===== src/rtl/cpu_sequencer.sv =====
// cpu_sequencer: multicycle fetch/execute control sequencer. It sits between the
// instruction decoder and the datapath. It owns the memory handshake, the
// execute-step counter, the status register, and halt and fault handling.
// The decoder only has to map (IR, step) to a control word.
module cpu_sequencer #(
    parameter int CW_W     = 34,
    parameter int NS_W     = 2,
    parameter int SF_W     = 4,
    parameter int MAX_EXEC = 4,
    parameter int MW_BIT   = 19,
    parameter int RW_BIT   = 18,
    parameter int SL_BIT   = 24,
    parameter int STEP_W   = (MAX_EXEC > 1) ? $clog2(MAX_EXEC) : 1
) (
    input  logic              clk,
    input  logic              rst,
    input  logic [CW_W-1:0]   cw_in,
    input  logic [SF_W-1:0]   sf_in,
    input  logic              mem_ready,
    input  logic              halt_req,
    output logic [CW_W-1:0]   cw_out,
    output logic              il,
    output logic              mem_req,
    output logic [STEP_W-1:0] step,
    output logic [SF_W-1:0]   status,
    output logic              halted,
    output logic              fault
);

    typedef enum logic [1:0] {
        ST_FETCH = 2'd0,
        ST_EXEC  = 2'd1,
        ST_HALT  = 2'd2
    } state_e;

    // Next-step encodings carried in the top NS_W bits of the control word.
    localparam logic [NS_W-1:0]   NS_END  = NS_W'(0);
    localparam logic [NS_W-1:0]   NS_NEXT = NS_W'(1);
    localparam logic [NS_W-1:0]   NS_HALT = NS_W'(2);
    localparam logic [STEP_W-1:0] LAST_STEP = STEP_W'(MAX_EXEC - 1);

    state_e            state_q, state_d;
    logic [STEP_W-1:0] step_q, step_d;
    logic [SF_W-1:0]   status_q, status_d;
    logic              fault_q, fault_d;

    logic [CW_W-1:0]   cw_c;
    logic              il_c;
    logic              mem_req_c;
    logic [NS_W-1:0]   ns;
    logic              stall;

    assign ns    = cw_in[CW_W-1 -: NS_W];
    // A memory-writing step waits here until memory accepts the write.
    assign stall = cw_in[MW_BIT] & ~mem_ready;

    // State, step, status and fault registers with synchronous reset.
    // NOTE: sequential state uses non-blocking assignments so every register
    // samples the values from before the edge, whatever the statement order.
    always_ff @(posedge clk) begin
        if (rst) begin
            state_q  <= ST_FETCH;
            step_q   <= '0;
            status_q <= '0;
            fault_q  <= 1'b0;
        end else begin
            state_q  <= state_d;
            step_q   <= step_d;
            status_q <= status_d;
            fault_q  <= fault_d;
        end
    end

    // Next-state logic and the Mealy control outputs.
    always_comb begin
        // NOTE: every signal gets a default first. A path that leaves one
        // unassigned would otherwise infer a latch.
        state_d   = state_q;
        step_d    = step_q;
        status_d  = status_q;
        fault_d   = fault_q;
        cw_c      = '0;
        il_c      = 1'b0;
        mem_req_c = 1'b0;

        case (state_q)
            ST_FETCH: begin
                mem_req_c = 1'b1;
                step_d    = '0;
                if (mem_ready) begin
                    // A completed fetch takes priority over a halt request.
                    // The halt is taken at the next instruction boundary.
                    il_c    = 1'b1;
                    state_d = ST_EXEC;
                end else if (halt_req) begin
                    state_d = ST_HALT;
                end
            end

            ST_EXEC: begin
                cw_c      = cw_in;
                mem_req_c = cw_in[MW_BIT];
                if (stall) begin
                    // Hold everything, and keep the datapath from committing
                    // anything while memory is still busy.
                    cw_c[MW_BIT] = 1'b0;
                    cw_c[RW_BIT] = 1'b0;
                    cw_c[SL_BIT] = 1'b0;
                end else begin
                    if (cw_in[SL_BIT]) begin
                        status_d = sf_in;
                    end
                    case (ns)
                        NS_END: begin
                            step_d  = '0;
                            state_d = halt_req ? ST_HALT : ST_FETCH;
                        end
                        NS_NEXT: begin
                            if (step_q == LAST_STEP) begin
                                // The decoder asked for a step that does not
                                // exist. Flag it and abandon the instruction.
                                fault_d = 1'b1;
                                step_d  = '0;
                                state_d = ST_FETCH;
                            end else begin
                                step_d = step_q + STEP_W'(1);
                            end
                        end
                        NS_HALT: begin
                            step_d  = '0;
                            state_d = ST_HALT;
                        end
                        default: begin
                            // Repeat the current step. The decoder ends the loop.
                            step_d = step_q;
                        end
                    endcase
                end
            end

            ST_HALT: begin
                // Only reset leaves HALT.
                state_d = ST_HALT;
                step_d  = '0;
            end

            default: begin
                state_d = ST_FETCH;
                step_d  = '0;
            end
        endcase
    end

    // While reset is asserted, every output reads as zero. This includes the
    // combinational control word, so no write enable reaches the datapath.
    always_comb begin
        if (rst) begin
            cw_out  = '0;
            il      = 1'b0;
            mem_req = 1'b0;
            step    = '0;
            status  = '0;
            halted  = 1'b0;
            fault   = 1'b0;
        end else begin
            cw_out  = cw_c;
            il      = il_c;
            mem_req = mem_req_c;
            step    = step_q;
            status  = status_q;
            halted  = (state_q == ST_HALT);
            fault   = fault_q;
        end
    end

endmodule

===== config.mk =====
export PLATFORM = ihp-sg13g2
export DESIGN_NAME = cpu_sequencer
export DESIGN_NICKNAME = d
export VERILOG_FILES = /design/src/rtl/cpu_sequencer.sv
export SDC_FILE = /design/constraint.sdc
export NUM_CORES = 1
export LEC_CHECK = 0
export BUFFER_PORTS_ARGS = -buffer_cell sg13g2_buf_2
export CAP_MARGIN = 20
export CORE_MARGIN = 25
export CORE_UTILIZATION = 34
export DETAILED_ROUTE_END_ITERATION = 8
export PLACE_DENSITY = 0.78
export SETUP_SLACK_MARGIN = 0.5
export SLEW_MARGIN = 20
export SYNTH_ARGS = -nofsm -noshare
export SYNTH_HDL_FRONTEND = slang
export SYNTH_SLANG_ARGS = --single-unit

===== constraint.sdc =====
create_clock -name clk -period 0.8 [get_ports clk]
set_clock_uncertainty 0.05 [all_clocks]
set_input_delay 0.16 -clock clk [delete_from_list [all_inputs] [get_ports clk]]
set_output_delay 0.16 -clock clk [all_outputs]
set_load 0.05 [all_outputs]

==> results of run 1 <==
-- cell families (layout without fill, tap and decap cells) --
family	Yosys count	count (layout)	share of synthesized area [%]
other	1	9	0.532
AO/OA/AOI/OAI	13	13	9.97
buffers and inverters	12	146	9.84
AND/OR/NAND/NOR	71	71	47.3
flip-flops	9	9	32.3
-- layer usage --
metal	track usage [%]	part of all wire, %	up-vias
Metal1	-	-	622
Metal2	22.0	48	668
Metal3	13.1	44	106
Metal4	0.302	8.5	2
Metal5	0	0.079	-
-- synth_stat cells, types with 2 or more instances --
| cell | count |
|---|---|
| and2_1 | 33 |
| dfrbpq_1 | 9 |
| nand2b_1 | 8 |
| nand2_1 | 7 |
| nor2_1 | 7 |
| a21oi_1 | 6 |
| inv_1 | 6 |
| nor2b_1 | 6 |
| buf_8 | 3 |
| o21ai_1 | 3 |
| a21o_1 | 2 |
| a221oi_1 | 2 |
| and3_1 | 2 |
-- through the flow --
stage	util (%)	power (uW)	cells	area [sq um]	TNS [ps]
after detailed placement	65.3	1090	224	2480	-9940
after CTS	92.2	1450	243	3510	-11260
after global placement	65.3	1080	224	2480	-9170
after floorplan	-	951	114	1670	-3480
after global routing	94.1	1560	248	3580	-16840
final	94.1	1510	248	3580	-14090
-- repair_timing --
| item | 4_1_cts | 5_1_grt |
|---|---|---|
| gates resized for setup | 116 | 7 |
| setup endpoints to repair | 53 | 53 |
| setup buffers | 15 | 5 |
| pin swaps | 9 | 4 |
-- area by class of cell --
| cell class | count | area [sq um] |
|---|---|---|
| inverter | 6 | 63.5 |
| sequential | 9 | 448 |
| clock inverter | 1 | 5.44 |
| multi-input combinational | 84 | 904 |
| clock buffer | 3 | 27.2 |
| fill | 80 | 225 |
| tie | 9 | 65.3 |
| timing repair buffer | 136 | 2060 |
-- flip-flops by register name (all words and copies together) (netlist names) --
register,flops
fault_q,1
status_q,4
step_q,2
state_q,2
-- power breakdown --
group	switching, uW	total [uW]	internal, uW
registers	9.24	641	632
logic	324	679	355
clock network	108	186	78.5
-- worst max-delay path by stage --
stage,slack (ps),from,end,cells after the start
after floorplan,-140,state_q[0],state_q[0],2
after global placement,-260,rst,cw_out[5],7
after detailed placement,-290,rst,cw_out[7],7
after CTS,-310,state_q[1],cw_out[17],6
after global routing,-430,state_q[1],cw_out[24],5
final,-370,state_q[1],cw_out[24],5
-- critical path: stages, from the launching register on --
cell      delay (ps)
dfrbpq_2         200
buf_1            120
inv_1             60
and4_1           170
nor2b_2          140
buf_8            100
==> results.cfg, run 1 <==
[place]
place.gp.congestion = 0.613
portBuffers = 85
post-place-ws_ps = -286
dpl.hpwl_um = 5180

[clocking]
ctsHtreeMaxLevel = 1
holdBufCountCts = 0
clkTransAtPathRegs_ps = 60
cts_inserted_buffers = 3
cts.sinks = 9
cts_max_path_buffers = 2
cts_tree = built
clk_latency_ps = 160
cts-root-buf = buf_2

[critical_path]
crit_arrival_ps = 960
r2r_start = state_q[1]
worstPathMaxFanout = 4
r2r_cells = 6
timing.rr.end = status_q[0]
critPathLaunchType = flip-flop
worstSetupPathType = reg -> out
cp_data_required_time_ps = 590
cp-end-kind = output pin
reg2reg_slack_ps = -220

[detailed_routing]
metal3_length_um = 3860
metal2_length_um = 4230
wl_per_cell_um = 35.7
antenna_left = 0
via_per_inst = 5.64
drc_errors = 0
wl_metal4_um = 754
vias = 1398
drtPass1Iterations = 4
first_iter_violations = 266
wirelength_um = 8850

[sta]
slew_violations = 0
max_freq_ghz = 0.857
drv_fanout = 0
final.setup.worst_slack_ps = -367
rsz0062_at_grt = true
hold_viol_final = 0
slew_headroom_pct = 93.0
setup_viol = 48
whs_ps = 125
period_share_pct = 146
period_needed_ps = 1170
worstMarginPinSlew_ps = 177

[floorplan]
start_util_pct = 35.9
core_sq_mm = 0.00380
die_h_um = 113
ios = 86
dieArea_sq_mm = 0.0128
taps = 0
die_x_um = 113
rows = 16

[cells_and_area]
areaGrowthSynthToFinish_pct = 162
antenna_cells = 0
layout_commonest_cell = buf_8
final_cell_mix = buf_8 (54), buf_2 (48), buf_1 (34), and2_2 (32), tiehi (9)
drive_above_1_share_pct = 64.9
final_nets = 291

[run_status]
status = complete, but fails checks
violations = negative setup slack

[global_routing]
grt_usage_pct = 8.57
grt_max_degree = 9
grt_pass1_vias = 1337
grt_antenna_before_repair = 0
overflow = 0
grt_pass1_wl_um = 11200

[synthesis]
yosysUniqueCellTypes = 25
yosys-top-cells-area = dfrbpq_1 (32%), and2_1 (22%), nand2b_1 (5.3%)
netlist_instances = 106
yosysWarnings = 1
yosysSeqAreaShare_pct = 32.3
syn_area_sq_mm = 0.00136
synth_seq_cells = 9
synth-main-ff-cell = dfrbpq_1
synth_top_area_cell = dfrbpq_1
synth_area_per_cell_sq_um = 12.9
synth_top_cell_area_share_pct = 32.3

[worst_hold_path]
min_path_cells = 3
hold_start = sf_in[3]
hp-class = in -> reg
min_to = status_q[3]

[power]
power_density_mw_per_mm2 = 421
peakVddDrop_mv = 1.75
leakage_uw = 0.0805

[run]
cap_violations = 0
Note: power is estimated with default switching activity, not from simulation.
==> run 2, diff against run 1 <==
--- a/config.mk
+++ b/config.mk
@@ -10,6 +10,7 @@
 export CORE_MARGIN = 25
 export CORE_UTILIZATION = 34
 export DETAILED_ROUTE_END_ITERATION = 8
+export MAX_ROUTING_LAYER = Metal4
 export PLACE_DENSITY = 0.78
 export SETUP_SLACK_MARGIN = 0.5
 export SLEW_MARGIN = 20
==> run 2 against run 1 <==
Against the previous run:
- the run still ends with negative setup slack unresolved
- combinational power about the same
- non-clock buffer count decreased by 1
- setup slack improved by 6.7 ps
- sequential share of layout area about the same
- clock power decreased by 3%
- sequential power about the same
- global-route usage increased by 3.3 points
- maximum frequency increased by 0.58%
- critical endpoint is now cw_out[23]
- largest power group unchanged
==> results.cfg, run 2 (synthesized netlist as in run 1, its figures left out) <==
[global_routing]
grt_antenna_before_repair = 0
grt_pass1_vias = 1341
grt_usage_pct = 11.9
grt_pass1_wl_um = 11200
grt_max_degree = 9
overflow = 0

[sta]
final.setup.worst_slack_ps = -360
slew_violations = 0
whs_ps = 112
setup_viol = 48
period_needed_ps = 1160
rsz0062_at_grt = true
worstMarginPinSlew_ps = 180
drv_fanout = 0
max_freq_ghz = 0.862
hold_viol_final = 0
slew_headroom_pct = 92.8
period_share_pct = 145
setup_tns_ps = -13120

[critical_path]
crit_arrival_ps = 950
reg2reg_slack_ps = -170
critPathLaunchType = flip-flop
cp-end-kind = output pin
worstPathMaxFanout = 8
cp_data_required_time_ps = 590
worstSetupPathType = reg -> out

[cells_and_area]
final_cell_mix = buf_8 (54), buf_2 (48), buf_1 (33), and2_2 (32), tiehi (9)
layout.cells.non_filler = 247
reg_top3 = status_q x4, state_q x2, step_q x2
antenna_cells = 0
largest_register = status_q
final_nets = 290
final_area_sq_mm = 0.00357
layout_commonest_cell = buf_8
areaGrowthSynthToFinish_pct = 162
largest_reg_flops = 4
drive_above_1_share_pct = 65.2

[detailed_routing]
via_per_inst = 5.68
antenna_left = 0
wl_per_cell_um = 36.0
vias = 1404
wirelength_um = 8890
first_iter_violations = 191
metal2_length_um = 4050
drtPass1Iterations = 4
wl_metal4_um = 1070
drc_errors = 0
metal3_length_um = 3770

[run]
cap_violations = 0

[place]
portBuffers = 85
placed_cells = 224
dpl.hpwl_um = 5180
place.gp.congestion = 0.770
place_area_sq_mm = 0.00248

[clocking]
cts_max_path_buffers = 2
clk_latency_ps = 160
cts_inserted_buffers = 3
ctsHtreeMaxLevel = 1
clkTransAtPathRegs_ps = 60
holdBufCountCts = 0
cts-root-buf = buf_2
cts_tree = built
cts.sinks = 9

[run_status]
violations = negative setup slack
status = complete, but fails checks

[power]
power_density_mw_per_mm2 = 419
totalPowerFinal_uw = 1500
peakVddDrop_mv = 3.08
leakage_uw = 0.0823

[floorplan]
die_h_um = 113
dieArea_sq_mm = 0.0128
rows = 16
taps = 0
start_util_pct = 35.9
ios = 86
die_x_um = 113
core_sq_mm = 0.00380

[worst_hold_path]
hp-class = in -> reg
==> run 2: cell types whose count changed in the layout (fill, tap and decap cells not counted) <==
cell / change
buf_1: -1
==> run 2: where the power goes <==
part	switching [uW]	total, uW	internal (uW)
registers	8.46	640	632
clock network	102	180	78.3
logic	323	677	354
==> run 2: what timing repair did <==
action,in CTS,in global routing
pin swaps,9,7
resized for setup,116,7
setup buffers,15,4
setup endpoints to repair,53,53
==> run 2: metrics by stage <==
stage               util, %  setup slack, ps
floorplan                 -             -141
global placement       65.3             -261
detailed placement     65.3             -286
CTS                    92.2             -314
global route           93.9             -398
finish                 93.9             -360
==> run 2: area by class of cell <==
cell class / instances / area [sq um]
fill: 76 / 232
clock inverter: 1 / 5.44
clock buffer: 3 / 27.2
tie: 9 / 65.3
multi-input combinational: 84 / 904
sequential: 9 / 448
inverter: 6 / 63.5
timing repair buffer: 135 / 2060
==> run 2: critical path, cell delays in order (launching register included) <==
cell and delay [ps]:
dfrbpq_2 200, nor2_2 60, and2_2 150, buf_8 110
buf_16 70, and2_2 110, buf_8 90
==> run 2: per-layer routing <==
layer | GRT usage, % | vias up | part of all wire [%]
Metal5 | - | - | 0
Metal1 | - | 620 | -
Metal3 | 13.1 | 123 | 42
Metal2 | 21.6 | 661 | 46
Metal4 | 0.680 | 0 | 12
==> run 2: worst paths after layout <==
kind                             startpoint     endpoint  depth (start not counted)
worst min-delay path               sf_in[0]  status_q[0]                          3
worst max register to register   state_q[1]  status_q[3]                          6
worst max-delay path             state_q[1]   cw_out[23]                          6
worst min register to register  status_q[0]  status_q[0]                          3
